**src/rtl/alu16_seq_if.sv**
```systemverilog
// Bundle between alu16_seq, the execute stage (request/response) and the 8-bit ALU.
// The slave modport is the sequencer; the master modport is everything around it.
interface alu16_seq_if;
  logic        req_valid;
  logic        req_ready;
  logic [3:0]  req_op;
  logic [15:0] req_a;
  logic [15:0] req_b;
  logic        rsp_valid;
  logic        rsp_ready;
  logic [15:0] rsp_result;
  logic        rsp_err;
  logic        flag_c;
  logic        flag_z;
  logic        flag_n;
  logic [7:0]  alu_a;
  logic [7:0]  alu_b;
  logic [3:0]  alu_mode;
  logic        alu_cin;
  logic [7:0]  alu_out;
  logic        alu_cout;
  logic        alu_zout;
  logic        alu_nout;

  modport slave (
    input  req_valid, req_op, req_a, req_b, rsp_ready,
    input  alu_out, alu_cout, alu_zout, alu_nout,
    output req_ready, rsp_valid, rsp_result, rsp_err,
    output flag_c, flag_z, flag_n,
    output alu_a, alu_b, alu_mode, alu_cin
  );

  modport master (
    output req_valid, req_op, req_a, req_b, rsp_ready,
    output alu_out, alu_cout, alu_zout, alu_nout,
    input  req_ready, rsp_valid, rsp_result, rsp_err,
    input  flag_c, flag_z, flag_n,
    input  alu_a, alu_b, alu_mode, alu_cin
  );
endinterface

```
**src/rtl/alu16_seq.sv**
```systemverilog
// 16-bit operation sequencer over an 8-bit ALU: low byte, then high byte, then respond.
// Define ALU16_SHIFT_EN to enable SRL16/SRA16 (ops 9 and 10); otherwise they are illegal.
module alu16_seq #(
  parameter logic [2:0] RST_FLAGS = 3'b000
) (
  input  logic        clk,
  input  logic        rst,
  alu16_seq_if.slave  bus
);

  typedef enum logic [1:0] {S_IDLE, S_LO, S_HI, S_DONE} state_t;

  localparam logic [3:0] OP_ADD = 4'd0;
  localparam logic [3:0] OP_ADC = 4'd1;
  localparam logic [3:0] OP_SUB = 4'd2;
  localparam logic [3:0] OP_SBB = 4'd3;
  localparam logic [3:0] OP_AND = 4'd4;
  localparam logic [3:0] OP_OR  = 4'd5;
  localparam logic [3:0] OP_XOR = 4'd6;
  localparam logic [3:0] OP_NOT = 4'd7;
  localparam logic [3:0] OP_CMP = 4'd8;
  localparam logic [3:0] OP_SRL = 4'd9;
  localparam logic [3:0] OP_SRA = 4'd10;

  state_t      r_state;
  state_t      w_state_nxt;
  logic [3:0]  r_op;
  logic [15:0] r_a;
  logic [15:0] r_b;
  logic        r_seed;
  logic [7:0]  r_res_lo;
  logic        r_chain_c;
  logic [15:0] r_rsp_result;
  logic        r_rsp_err;
  logic        r_flag_c;
  logic        r_flag_z;
  logic        r_flag_n;

  logic        w_legal;
  logic        w_arith;
  logic        w_shift;
  logic        w_sra;
  logic [7:0]  w_lo_byte;
  logic [7:0]  w_hi_byte;
  logic [15:0] w_res16;
  logic        w_unused;

  function automatic logic op_is_legal(input logic [3:0] op);
`ifdef ALU16_SHIFT_EN
    return (op <= OP_SRA);
`else
    return (op <= OP_CMP);
`endif
  endfunction

  function automatic logic op_is_arith(input logic [3:0] op);
    return (op == OP_ADD) || (op == OP_ADC) || (op == OP_SUB) ||
           (op == OP_SBB) || (op == OP_CMP);
  endfunction

  // Subtract-type ops run SUB then SBB so the borrow chains into the high byte.
  function automatic logic [3:0] alu_mode_for(input logic [3:0] op, input logic hi);
    case (op)
      OP_ADD:         return hi ? 4'b0101 : 4'b0100;
      OP_ADC:         return 4'b0101;
      OP_SUB, OP_CMP: return hi ? 4'b1000 : 4'b0111;
      OP_SBB:         return 4'b1000;
      OP_AND:         return 4'b0001;
      OP_OR:          return 4'b0010;
      OP_XOR:         return 4'b0011;
      OP_NOT:         return 4'b1001;
`ifdef ALU16_SHIFT_EN
      OP_SRL:         return 4'b1011;
      OP_SRA:         return 4'b1100;
`endif
      default:        return 4'b0000;
    endcase
  endfunction

  assign w_legal = op_is_legal(r_op);
  assign w_arith = op_is_arith(r_op);
`ifdef ALU16_SHIFT_EN
  assign w_shift = (r_op == OP_SRL) || (r_op == OP_SRA);
  assign w_sra   = (r_op == OP_SRA);
`else
  assign w_shift = 1'b0;
  assign w_sra   = 1'b0;
`endif

  // A byte-wise shift loses the bit crossing the byte boundary; patch it from A.
  assign w_lo_byte = w_shift ? {r_a[8], bus.alu_out[6:0]} : bus.alu_out;
  assign w_hi_byte = w_sra ? {r_a[15], bus.alu_out[6:0]} : bus.alu_out;
  assign w_res16   = {w_hi_byte, r_res_lo};
  assign w_unused  = bus.alu_zout ^ bus.alu_nout;

  always_ff @(posedge clk) begin
    if (!rst) r_state <= S_IDLE;
    else      r_state <= w_state_nxt;
  end

  always_comb begin
    w_state_nxt   = r_state;
    bus.req_ready = 1'b0;
    bus.rsp_valid = 1'b0;
    bus.alu_a     = 8'd0;
    bus.alu_b     = 8'd0;
    bus.alu_mode  = 4'b0000;
    bus.alu_cin   = r_flag_c;
    case (r_state)
      S_IDLE: begin
        bus.req_ready = 1'b1;
        if (bus.req_valid) w_state_nxt = S_LO;
      end
      S_LO: begin
        bus.alu_a    = r_a[7:0];
        bus.alu_b    = r_b[7:0];
        bus.alu_mode = alu_mode_for(r_op, 1'b0);
        bus.alu_cin  = r_seed;
        w_state_nxt  = S_HI;
      end
      S_HI: begin
        bus.alu_a    = r_a[15:8];
        bus.alu_b    = r_b[15:8];
        bus.alu_mode = alu_mode_for(r_op, 1'b1);
        bus.alu_cin  = r_chain_c;
        w_state_nxt  = S_DONE;
      end
      S_DONE: begin
        bus.rsp_valid = 1'b1;
        if (bus.rsp_ready) w_state_nxt = S_IDLE;
      end
      default: w_state_nxt = S_IDLE;
    endcase
  end

  always_ff @(posedge clk) begin
    if (!rst) begin
      r_flag_c     <= RST_FLAGS[2];
      r_flag_z     <= RST_FLAGS[1];
      r_flag_n     <= RST_FLAGS[0];
      r_rsp_result <= 16'd0;
      r_rsp_err    <= 1'b0;
    end else begin
      case (r_state)
        S_IDLE: begin
          if (bus.req_valid) begin
            r_op   <= bus.req_op;
            r_a    <= bus.req_a;
            r_b    <= bus.req_b;
            r_seed <= ((bus.req_op == OP_ADC) || (bus.req_op == OP_SBB)) & r_flag_c;
          end
        end
        S_LO: begin
          r_res_lo  <= w_lo_byte;
          r_chain_c <= bus.alu_cout;
        end
        S_HI: begin
          if (w_legal) begin
            r_rsp_err    <= 1'b0;
            r_rsp_result <= (r_op == OP_CMP) ? r_a : w_res16;
            r_flag_z     <= (w_res16 == 16'd0);
            r_flag_n     <= w_hi_byte[7];
            if (w_arith)      r_flag_c <= bus.alu_cout;
            else if (w_shift) r_flag_c <= r_a[0];
          end else begin
            r_rsp_err    <= 1'b1;
            r_rsp_result <= 16'd0;
          end
        end
        default: ;
      endcase
    end
  end

  assign bus.rsp_result = r_rsp_result;
  assign bus.rsp_err    = r_rsp_err;
  assign bus.flag_c     = r_flag_c;
  assign bus.flag_z     = r_flag_z;
  assign bus.flag_n     = r_flag_n;

endmodule

```
**src/flat_wrapper.sv**
```systemverilog
// flat-port wrapper written by rule: the top's interface ports become plain ports
module alu16_seq_flat 
#(
  parameter logic [2:0] RST_FLAGS = 3'b000
)
  (clk, rst, bus_req_valid, bus_req_op, bus_req_a, bus_req_b, bus_rsp_ready, bus_alu_out, bus_alu_cout, bus_alu_zout, bus_alu_nout, bus_req_ready, bus_rsp_valid, bus_rsp_result, bus_rsp_err, bus_flag_c, bus_flag_z, bus_flag_n, bus_alu_a, bus_alu_b, bus_alu_mode, bus_alu_cin);
  alu16_seq_if bus_i ();
  input  logic clk;
  input  logic rst;
  input wire logic [$bits(bus_i.req_valid)-1:0] bus_req_valid;
  input wire logic [$bits(bus_i.req_op)-1:0] bus_req_op;
  input wire logic [$bits(bus_i.req_a)-1:0] bus_req_a;
  input wire logic [$bits(bus_i.req_b)-1:0] bus_req_b;
  input wire logic [$bits(bus_i.rsp_ready)-1:0] bus_rsp_ready;
  input wire logic [$bits(bus_i.alu_out)-1:0] bus_alu_out;
  input wire logic [$bits(bus_i.alu_cout)-1:0] bus_alu_cout;
  input wire logic [$bits(bus_i.alu_zout)-1:0] bus_alu_zout;
  input wire logic [$bits(bus_i.alu_nout)-1:0] bus_alu_nout;
  output wire logic [$bits(bus_i.req_ready)-1:0] bus_req_ready;
  output wire logic [$bits(bus_i.rsp_valid)-1:0] bus_rsp_valid;
  output wire logic [$bits(bus_i.rsp_result)-1:0] bus_rsp_result;
  output wire logic [$bits(bus_i.rsp_err)-1:0] bus_rsp_err;
  output wire logic [$bits(bus_i.flag_c)-1:0] bus_flag_c;
  output wire logic [$bits(bus_i.flag_z)-1:0] bus_flag_z;
  output wire logic [$bits(bus_i.flag_n)-1:0] bus_flag_n;
  output wire logic [$bits(bus_i.alu_a)-1:0] bus_alu_a;
  output wire logic [$bits(bus_i.alu_b)-1:0] bus_alu_b;
  output wire logic [$bits(bus_i.alu_mode)-1:0] bus_alu_mode;
  output wire logic [$bits(bus_i.alu_cin)-1:0] bus_alu_cin;
  assign bus_i.req_valid = bus_req_valid;
  assign bus_i.req_op = bus_req_op;
  assign bus_i.req_a = bus_req_a;
  assign bus_i.req_b = bus_req_b;
  assign bus_i.rsp_ready = bus_rsp_ready;
  assign bus_i.alu_out = bus_alu_out;
  assign bus_i.alu_cout = bus_alu_cout;
  assign bus_i.alu_zout = bus_alu_zout;
  assign bus_i.alu_nout = bus_alu_nout;
  assign bus_req_ready = bus_i.req_ready;
  assign bus_rsp_valid = bus_i.rsp_valid;
  assign bus_rsp_result = bus_i.rsp_result;
  assign bus_rsp_err = bus_i.rsp_err;
  assign bus_flag_c = bus_i.flag_c;
  assign bus_flag_z = bus_i.flag_z;
  assign bus_flag_n = bus_i.flag_n;
  assign bus_alu_a = bus_i.alu_a;
  assign bus_alu_b = bus_i.alu_b;
  assign bus_alu_mode = bus_i.alu_mode;
  assign bus_alu_cin = bus_i.alu_cin;
  alu16_seq #(.RST_FLAGS(RST_FLAGS)) u_core (.clk(clk), .rst(rst), .bus(bus_i));
endmodule
```
**config.mk**
```make
export PLATFORM = asap7
export DESIGN_NAME = alu16_seq_flat
export DESIGN_NICKNAME = d
export VERILOG_FILES = /design/src/rtl/alu16_seq_if.sv /design/src/rtl/alu16_seq.sv /design/src/flat_wrapper.sv
export SDC_FILE = /design/constraint.sdc
export NUM_CORES = 1
export LEC_CHECK = 0
export ABC_CLOCK_PERIOD_IN_PS = 340
export BUFFER_PORTS_ARGS = -buffer_cell BUFx2_ASAP7_75t_R
export CORE_ASPECT_RATIO = 0.5
export CORE_MARGIN = 2
export CORE_UTILIZATION = 48
export CORNER = TC
export CTS_BUF_LIST = BUFx16f_ASAP7_75t_R
export CTS_CLUSTER_DIAMETER = 8
export DETAILED_ROUTE_END_ITERATION = 8
export PLACE_DENSITY = 0.77
export SKIP_LAST_GASP = 1
export SLEW_MARGIN = 10
export SYNTH_ARGS = -nofsm -noshare
export SYNTH_HDL_FRONTEND = slang
export SYNTH_SLANG_ARGS = --single-unit
```
**constraint.sdc**
```tcl
# times in ps, capacitances in fF
create_clock -name clk -period 340 [get_ports clk]
set_input_delay 51 -clock clk [delete_from_list [all_inputs] [get_ports clk]]
set_output_delay 51 -clock clk [all_outputs]
set_load 1 [all_outputs]
```
After elaboration in Yosys (flattened, before gate mapping) --
Memory sizes are Yosys's and may differ from the RTL's. A register that Yosys moved wholly into a read port is not among the register bits. Cells that the tools add are included.
Storage, ports and cells: register bits after elaboration 68, ROM bits 128, input bits 51, output and inout bits 43, logic and storage cells 55, memories kept 2
Memories:
- (name not given) | depth 16, width 4, read ports 1, clocked after memory_dff 1, write ports 0, RTL line alu16_seq.sv:63 | case (op)
- (name not given) | depth 16, width 4, read ports 1, clocked after memory_dff 1, write ports 0, RTL line alu16_seq.sv:63
Cells by class: order comparisons 1, equal/unequal tests 11, mux-type cells 15, bitwise operators 1, reductions and logical operators 13
Operators with widths (count):
- 16-bit two-way mux | 2
- 8-bit one-hot mux with 2 select lines | 2
- 16-bit zero test | 1
- 4-bit by 2-bit equality test with 1-bit output (second input constant) | 3
- 4-bit by 1-bit equality test with 1-bit output (second input constant) | 2
- 4-bit two-way mux | 2
- 2-bit one-hot mux with 4 select lines | 1
- 4-bit one-hot mux with 2 select lines | 1
- 2-bit AND reduction | 3
- 3-bit AND reduction | 2
- 1-bit logical OR | 5
- 2-bit equality test (second input constant) | 2
- 4-bit equality test (second input constant) | 1
- 4-bit less-or-equal comparator (second input constant) | 1
- 4-bit zero test | 1
- 1-bit two-way mux | 4
- 2-bit two-way mux | 2
- 2-bit inequality test (second input constant) | 2
- 2-bit by 1-bit equality test with 1-bit output (second input constant) | 1
- 2-bit zero test | 1
- 1-bit one-hot mux with 2 select lines | 1
- 1-bit AND | 1

Logic depth before layout (Yosys ltp) --
Gate-level depths: netlist (run 1).
word-level depth 6, mapped depth 9, gate-level depth less buffers 6

Least setup slack after synthesis (run 1) --
No wires, ideal clock.
path type register to output, start reg u_core.r_state[1], end out bus_alu_a[0], arrival 230.6 ps, setup slack 58.4 ps, stages on the path, launching flop included 8, path buffers 4, path through DFFHQNx1 > BUFx3 > INVx1 > NAND2x1 > BUFx2 > BUFx2 > BUFx3 > OAI22x1
On the way: longest elaborated chain between the ends 2, elaborated cells on any way between the ends 3
RTL lines:
- start: declaration | RTL line alu16_seq.sv:25 | state_t r_state;
- start signal: assignment | RTL line alu16_seq.sv:98 | else r_state <= w_state_nxt;
- 2-bit equality test or 2-bit by 1-bit equality test with 1-bit output (tied branches) | RTL line alu16_seq.sv:109 | case (r_state)
- 8-bit one-hot mux with 2 select lines * | RTL line alu16_seq.sv:109
- end: declaration | RTL line flat_wrapper.sv:26 | output wire logic [$bits(bus_i.alu_a)-1:0] bus_alu_a;
Mark *: on every way between the ends. The rest lies on a longest branch, timed or not.

Worst setup path after layout (run 1) --
start reg u_core.r_state[0], end out bus_alu_mode[1]
On the way: longest elaborated chain between the ends 2, elaborated cells on any way between the ends 3
RTL lines:
- 2-bit equality test or 2-bit by 1-bit equality test with 1-bit output (tied branches) | RTL line alu16_seq.sv:109
- 4-bit one-hot mux with 2 select lines * | RTL line alu16_seq.sv:109
- end: declaration | RTL line flat_wrapper.sv:28 | output wire logic [$bits(bus_i.alu_mode)-1:0] bus_alu_mode;
Marked as above.

==> summary by stage, run 1 <==
Timing
At the pin with the least slew margin, the transition time is 153.1 ps. The hold slack is 24.54 ps. The final hold violation count came to 0. The total count of max-transition violations in the final report came to 0. The worst clock skew on the final layout is 3.955 ps.

In the final timing run, aggregate negative setup slack is 0 ps. Setup repair after global routing left no endpoint under its margin. The worst pin sits at a relative slew slack of 0.5217. Static timing analysis puts the maximum clock frequency at 3033 MHz.

In the finished design, the share of the clock period the worst path needs comes to 0.9698. Setup violations remaining at the end of the flow were counted as 0. The clock period could shrink to 329.7 ps.

Place
The number of placed instances, taps included, is 492. The half-perimeter wire length of the detailed placement result is 822.8 µm. Buffers placed on the I/O ports in this run total 91. The final RePlAce weighted congestion is 0.5578.

Routing
Summed over all nets, wire length on M3 after detailed routing comes to 440 µm. For this block, the initial DRC count from the detailed router was 111. The detailed router used layers up to and including M5.

Wire segments on M4 add up to 97 µm in the final route. The per-cell via count in the routed design is 6.841. The final route contains 3475 vias. The remaining routing DRC violations is 0.

Dividing the detail-routed wire length by the instance count gives 2.093 µm. The first detailed-routing pass ran for 2 iterations. The final routed wirelength across all metal layers is 1063 µm. The count of nets left with antenna violations once routing finished came out at 0. The sum of routed wire segments on M2 is 441 µm.

Final layout
The count of antenna diodes in the layout is 0. The count of fill cells added during filler insertion is 520. The finished layout holds 508 standard cells, fillers aside.

Relative to the synthesized area, the layout overhead comes to 21.02%. In the final layout, the share of cells above drive strength 1 is 0.3537. At the end of the flow, the number of nets in the layout was 504.

Yosys
The share of the Yosys chip area taken by registers is 0.4544. The top cell type by total area after synthesis is DFFHQNx1_ASAP7_75t_R. For this run, asynchronously set or reset flops after synthesis account for 0. The predominant post-synthesis flop cell is DFFHQNx1_ASAP7_75t_R.

For this run, the number of Yosys warnings is 1. The synthesis-stage register bit count is 76. In the post-synthesis netlist, the cell with the most instances is DFFHQNx1_ASAP7_75t_R.

By area the synthesized netlist is led by DFFHQNx1_ASAP7_75t_R 45%, AO21x1_ASAP7_75t_R 10%, NOR2x1_ASAP7_75t_R 10%, OAI22x1_ASAP7_75t_R 6.0%, OA21x2_ASAP7_75t_R 4.0%. After technology mapping, the gate count stands at 368. The average instance in the mapped netlist occupies 0.1325 µm².

After synthesis, the most frequently instantiated cells are 76 x DFFHQNx1_ASAP7_75t_R, 58 x AO21x1_ASAP7_75t_R, 58 x NOR2x1_ASAP7_75t_R. The net count after synthesis is 419. The combined area of all synthesized cells is 48.77 µm². The area share of the leading cell type in the synthesized netlist is 0.4544. The number of distinct library cells after synthesis is 28.

Clock network
The clock drives 76 sinks. The TritonCTS clock tree is done. The H-tree depth is 3.

In this run, CTS created clock tree buffers numbering 9. Hold repair after CTS inserted 0 buffers. The insertion delay of the later-clocked pin in the worst-skew pair is 47 ps. The number of buffers inserted to repair setup after CTS is 0. No sink is reached through more buffers than the 2 on the longest clock path. The buffer type at the clock tree root is BUFx16f_ASAP7_75t_R.

Clock-pin slew was measured on the worst setup and hold paths at 11 ps.

Die
The die span in x is 18.26 µm. The placement row count is 25. The initial core utilization is 0.5087.

The number of placed I/O pins is 94. The die extent in y is 11.13 µm. The floorplan die area is 203.1 µm². After floorplanning, the core was sized to cover 95.86 µm².

Setup path
The cell at the slowest stage of the critical path is DFFHQNx1_ASAP7_75t_R. The signal on the critical path passes through BUFx3, INVx1, NAND2x1, BUFx4f, OAI22x1, BUFx2. The critical path is of the reg2out type.

STA classifies the critical path endpoint as a primary output. The type of origin of the critical path is a flop. Of all nets on the critical path, the largest fanout is 20.

For the worst setup path, the data required time is 289 ps. The maximum cell stage delay along the critical path is 54 ps. Data on the critical path arrives at its endpoint at 279 ps.

Outcome
The run finished with clean final reports.

Worst hold path
The path class of the tightest hold or removal check is in2reg.

Global route
The number of global-route vias before repair is 3198. The maximum number of pins on one net before global-route repair is 61. The total congestion overflow is 0. The total track usage is 0.06316. The first-pass GRT wire length is 1625 µm.

Pwr
The worst supply voltage drop on vdd is 5958 µV. The leakage power summed over all cells is 52.85 nW. Dividing total power by cell area gives a power density of 16060 nW/µm².

Run
The tool flagged a number of max-cap violations equal to 0.
-- worst max-delay path, delay by kind of cell (launching register included) --
kind / cells / cell delay [ps]
compound gates: 1 / 22
buf+inv: 4 / 121
flops: 1 / 54
simple gates: 1 / 21
-- what timing repair did --
action / 4_1_cts / 5_1_grt
endpoints found under the hold margin: 0 / 0
endpoints found under the setup margin: 0 / 20
gates resized for setup: 0 / 3
-- logic make-up after synthesis --
| kind of cell | share of synthesized area |
|---|---|
| AOI/OAI and AO/OA | 0.2457 |
| xor gates and xnor gates | 0.006577 |
| adders and majority gates | 0.005381 |
| buffers and inverters | 0.08580 |
| DFF | 0.4544 |
| and+or+nand+nor | 0.2021 |
-- placed cells by master (no fill, tap or decap), types with 4 or more instances in the layout --
cell / count
NOR2x1_ASAP7_75t_R: 58
DFFHQNx1_ASAP7_75t_R: 76
OA21x2_ASAP7_75t_R: 19
OR3x1_ASAP7_75t_R: 11
NAND2x1_ASAP7_75t_R: 13
AO21x1_ASAP7_75t_R: 58
OAI22x1_ASAP7_75t_R: 20
INVx1_ASAP7_75t_R: 33
INVx3_ASAP7_75t_R: 4
INVx2_ASAP7_75t_R: 5
AND3x1_ASAP7_75t_R: 15
OA211x2_ASAP7_75t_R: 10
BUFx2_ASAP7_75t_R: 91
BUFx16f_ASAP7_75t_R: 10
BUFx3_ASAP7_75t_R: 7
AND2x2_ASAP7_75t_R: 6
-- per-stage QoR --
stage / total power, W / area (µm²) / util / setup WS (ps)
after floorplan: 0.0005911 / 48.77 / - / 58.37
after global placement: 0.0006328 / 55.40 / 0.5779 / 39.83
after detailed placement: 0.0006348 / 55.40 / 0.5779 / 36.37
after CTS: 0.0009515 / 58.98 / 0.6152 / 4.360
after global routing: 0.0009738 / 59.02 / 0.6157 / 1.140
final: 0.0009481 / 59.02 / 0.6157 / 10.27
-- cell type report --
cell class                 instances  area [µm²]  area share
timing repair buffer             101       7.655      0.1297
tap                               50       1.458     0.02470
inverter                          37       1.750     0.02964
multi-input combinational        228       22.42      0.3799
clock buffer                      10       3.208     0.05435
sequential                        76       22.16      0.3755
clock inverter                     6      0.3645    0.006176
-- where the power goes --
part	internal [W]	switching (W)	leakage (nW)
sequential	0.000366	0.0000549	17.2
clock	0.000206	0.000113	5.45
combinational	0.000112	0.0000960	30.2
-- routing by layer --
layer,vias up,track usage
M1,1407,-
M2,1783,0.1359
M3,215,0.1100
M4,70,0.03071
M5,0,0.03404
M6,0,0
M7,-,0
-- worst paths after layout --
check | slack (ps) | start | cells after the start | end
worst max-delay path | 10 | u_core.r_state[0]$_SDFFE_PN0P_ | 6 | bus_alu_mode[1]
worst min register to register | 53 | u_core.r_seed$_DFFE_PP_ | 1 | u_core.r_seed$_DFFE_PP_
worst min-delay path | 25 | bus_rsp_ready | 2 | u_core.r_state[1]$_SDFFE_PN0P_
worst max register to register | 36 | u_core.r_state[1]$_SDFFE_PN0P_ | 6 | flop
No activity file was read; power rests on OpenSTA's default activity.
==> run 2, diff against run 1 <==
--- a/config.mk
+++ b/config.mk
@@ -11,7 +11,6 @@
 export CORE_MARGIN = 2
 export CORE_UTILIZATION = 48
 export CORNER = TC
-export CTS_BUF_LIST = BUFx16f_ASAP7_75t_R
 export CTS_CLUSTER_DIAMETER = 8
 export DETAILED_ROUTE_END_ITERATION = 8
 export PLACE_DENSITY = 0.77
==> summary by stage, run 2 (synthesized netlist as in run 1, its figures left out) <==
Outcome
Result of the run: complete, no violations (unchanged).

Routing
The average routed wire per standard cell is 2.100 µm (was 2.093 µm). The remaining antenna violation count after routing came to 0 (unchanged). The violation count after the first detailed-routing iteration came to 75 (was 111). The final routed wirelength across all metal layers came to 1071 µm (was 1063 µm). The remaining routing DRC violations was 0 (unchanged). The routed length on M3 is 444 µm (was 440 µm). The wire length on M4 is 99 µm (was 97 µm).

The number of detailed-route iterations in the first pass is 4 (was 2). The total via count in the routed design is 3473 (was 3475). The sum of routed wire segments on M2 is 441 µm (unchanged).

The per-cell via count in the routed design is 6.810 (was 6.841).

Timing
The part of the cycle the worst path needs is 0.9603 (was 0.9698). The relative slew slack is 0.5192 (was 0.5217). The maximum operating frequency came to 3063 MHz (was 3033 MHz). The total count of max-transition violations in the final report was 0 (unchanged). The final count of negative-setup-slack endpoints was 0 (unchanged). The final-layout setup total negative slack is 0 ps (unchanged). Unrepaired setup endpoints after global routing: no (unchanged). The slew of the pin with the lowest slew margin is 153.8 ps (was 153.1 ps). The final critical delay including setup and external delays is 326.5 ps (was 329.7 ps). The worst clock skew on the final layout is 4.901 ps (was 3.955 ps). The final hold violation count is 0 (unchanged).

Global route
The number of global-route vias before repair is 3201 (was 3198). The total track usage is 0.06326 (was 0.06316). The first-pass GRT wire length was 1625 µm (unchanged). The total congestion overflow came to 0 (unchanged). The maximum number of pins on one net before global-route repair is 61 (unchanged).

Setup path
Series of cell instances along the critical path: BUFx4f, INVx1, NAND2x1, BUFx10, OAI22x1, BUFx2 (was BUFx3, INVx1, NAND2x1, BUFx4f, OAI22x1, BUFx2). The type of origin of the critical path is a flop (unchanged). The setup slack on the worst flop-to-flop path is 31 ps (was 36 ps). The kind of cell with the highest combined delay on the critical path is buffers and inverters (unchanged). The critical path buffer and inverter count was 4 (unchanged). The worst setup path category is reg2out (unchanged).

The source of the worst register-to-register timing path is u_core.r_state[1]$_SDFFE_PN0P_ (unchanged). The maximum net fanout on the critical path came to 20 (unchanged). The maximum cell stage delay along the critical path is 60 ps (was 54 ps). The critical path data arrival time was 276 ps (was 279 ps).

The worst endpoint required time came to 289 ps (about the same). The logic depth of the worst register-to-register path is 7 (was 6). The type of destination of the critical path is a primary output (unchanged). The cell at the slowest stage of the critical path is DFFHQNx1_ASAP7_75t_R (unchanged).

Pwr
The overall power consumption is 0.0008150 W (was 0.0009481 W). The power density relative to cell area was 14130 nW/µm² (was 16060 nW/µm²). The leakage power summed over all cells is 50.37 nW (was 52.85 nW). The clock share of power is 0.232 (was 0.337).

The cell-internal power was 0.0005723 W (was 0.0006839 W). The sequential fraction of design power was 0.510 (was 0.444). The worst supply voltage drop on vdd is 4323 µV (was 5958 µV).

The combinational fraction of design power is 0.258 (was 0.220). The net switching power is 0.0002427 W (was 0.0002641 W). The switching power as a share of total power is 0.2977 (was 0.2786).

Clock network
The clock-pin slew of the registers on the worst-case setup and hold paths is 24 ps (was 11 ps). The number of clock sinks is 76 (unchanged). The H-tree depth is 3 (unchanged). The maximum count of clock buffers along a single path is 2 (unchanged). The insertion delay of the later-clocked pin in the worst-skew pair was 64 ps (was 47 ps). The buffer type at the clock tree root is BUFx4_ASAP7_75t_R (was BUFx16f_ASAP7_75t_R).

The TritonCTS clock tree is done (unchanged). The total CTS buffers is 9 (unchanged).

Die
The floorplan die area came to 203.1 µm² (unchanged). The die extent in y is 11.13 µm (unchanged). The standard cell core area is 95.86 µm² (unchanged). The number of placed I/O pins is 94 (unchanged). The initial core utilization was 0.5087 (unchanged). The placement row count is 25 (unchanged).

The die span in x is 18.26 µm (unchanged).

Place
The final RePlAce weighted congestion was 0.5578 (unchanged). The total cell area at the placement stage was 55.40 µm² (unchanged). The count of input and output buffers is 91 (unchanged). The half-perimeter wire length of the detailed placement result is 822.8 µm (unchanged).

Final layout
The final instance area was 57.66 µm² (was 59.02 µm²). The leading cell type in the layout, fill and taps excluded is BUFx2_ASAP7_75t_R (unchanged). The count of antenna diodes in the layout is 0 (unchanged). The register area is 22.18 µm² (was 22.16 µm²). The share of cells above drive strength 1 is 0.3609 (was 0.3537). The post-layout net count is 506 (was 504). Commonest cells after routing, fill and taps aside: 93 x BUFx2_ASAP7_75t_R, 75 x DFFHQNx1_ASAP7_75t_R, 58 x NOR2x1_ASAP7_75t_R, 58 x AO21x1_ASAP7_75t_R, 32 x INVx1_ASAP7_75t_R (was 91 x BUFx2_ASAP7_75t_R, 76 x DFFHQNx1_ASAP7_75t_R, 58 x NOR2x1_ASAP7_75t_R, 58 x AO21x1_ASAP7_75t_R, 33 x INVx1_ASAP7_75t_R). The area of combinational cells with multiple inputs is 22.42 µm² (unchanged). The relative area change from synthesis to final layout is 18.24% (was 21.02%).

The count of fill cells added during filler insertion is 535 (was 520).

Worst hold path
The end of the worst hold path is u_core.r_b[4]$_DFFE_PP_ (was u_core.r_state[1]$_SDFFE_PN0P_). The number of cells on the worst hold path came to 2 (unchanged). The beginning of the worst hold path is bus_req_b[4] (was bus_rsp_ready).

The type of the tightest min-delay check is in2reg (unchanged).

Run
The number of max-cap violations came to 0 (unchanged).
==> run 2: stage by stage <==
stage | worst slack [ps] | hold WS, ps | utilization | cells
final | 13.50 | 5.736 | 0.6015 | 510
after global routing | 0.9366 | 0.9164 | 0.6015 | 510
after CTS | 0.5315 | 3.389 | 0.5985 | 508
after detailed placement | 36.37 | 52.46 | 0.5779 | 492
after global placement | 39.83 | 52.22 | 0.5779 | 492
after floorplan | 58.37 | 50.90 | - | 368
==> run 2: how the worst max path moves through the flow <==
stage                                         startpoint                         endpoint  slack [ps]  cells past startpoint
after detailed placement  u_core.r_state[1]$_SDFFE_PN0P_  u_core.bus.rsp_err$_SDFFE_PN0P_          36                      6
after global routing      u_core.r_state[0]$_SDFFE_PN0P_                  bus_alu_mode[1]         0.9                      6
final                     u_core.r_state[0]$_SDFFE_PN0P_                     bus_alu_a[0]          14                      6
after CTS                 u_core.r_state[0]$_SDFFE_PN0P_                  bus_alu_mode[1]         0.5                      6
after global placement    u_core.r_state[1]$_SDFFE_PN0P_                             flop          40                      6
after floorplan           u_core.r_state[1]$_SDFFE_PN0P_                     bus_alu_a[0]          58                      7
==> run 2: power groups by stage <==
| stage | clock (W) | combinational (W) | sequential (W) |
|---|---|---|---|
| 4_1_cts | 0.000192 | 0.000210 | 0.000415 |
| 3_5_place_dp | 0 | 0.000208 | 0.000426 |
| 2_1_floorplan | 0 | 0.000176 | 0.000415 |
| 6_report | 0.000189 | 0.000210 | 0.000415 |
| 3_3_place_gp | 0 | 0.000207 | 0.000426 |
| 5_1_grt | 0.000199 | 0.000221 | 0.000419 |
==> run 2: layer usage <==
layer | vias to the layer above | part of all wire | global-route usage
M1 | 1411 | - | -
M2 | 1790 | 0.41 | 0.1344
M3 | 203 | 0.41 | 0.1109
M4 | 67 | 0.092 | 0.03353
M5 | 2 | 0.078 | 0.03222
M6 | 0 | 0.0019 | 0
M7 | - | 0 | 0
==> run 2: timing repair <==
item / CTS / global route
gates resized for setup: 3 / 4
setup buffers: 0 / 1
hold buffers: 0 / 1
hold endpoints to repair: 0 / 1
pin swaps: 0 / 0
endpoints found under the setup margin: 20 / 20
==> run 2: cell type report <==
cell class / count / share of cell area
Multi-Input combinational cell: 228 / 0.3889
Sequential cell: 76 / 0.3846
Timing Repair Buffer: 103 / 0.1375
Clock buffer: 14 / 0.03085
Inverter: 37 / 0.03034
Tap cell: 50 / 0.02528
Clock inverter: 2 / 0.002528
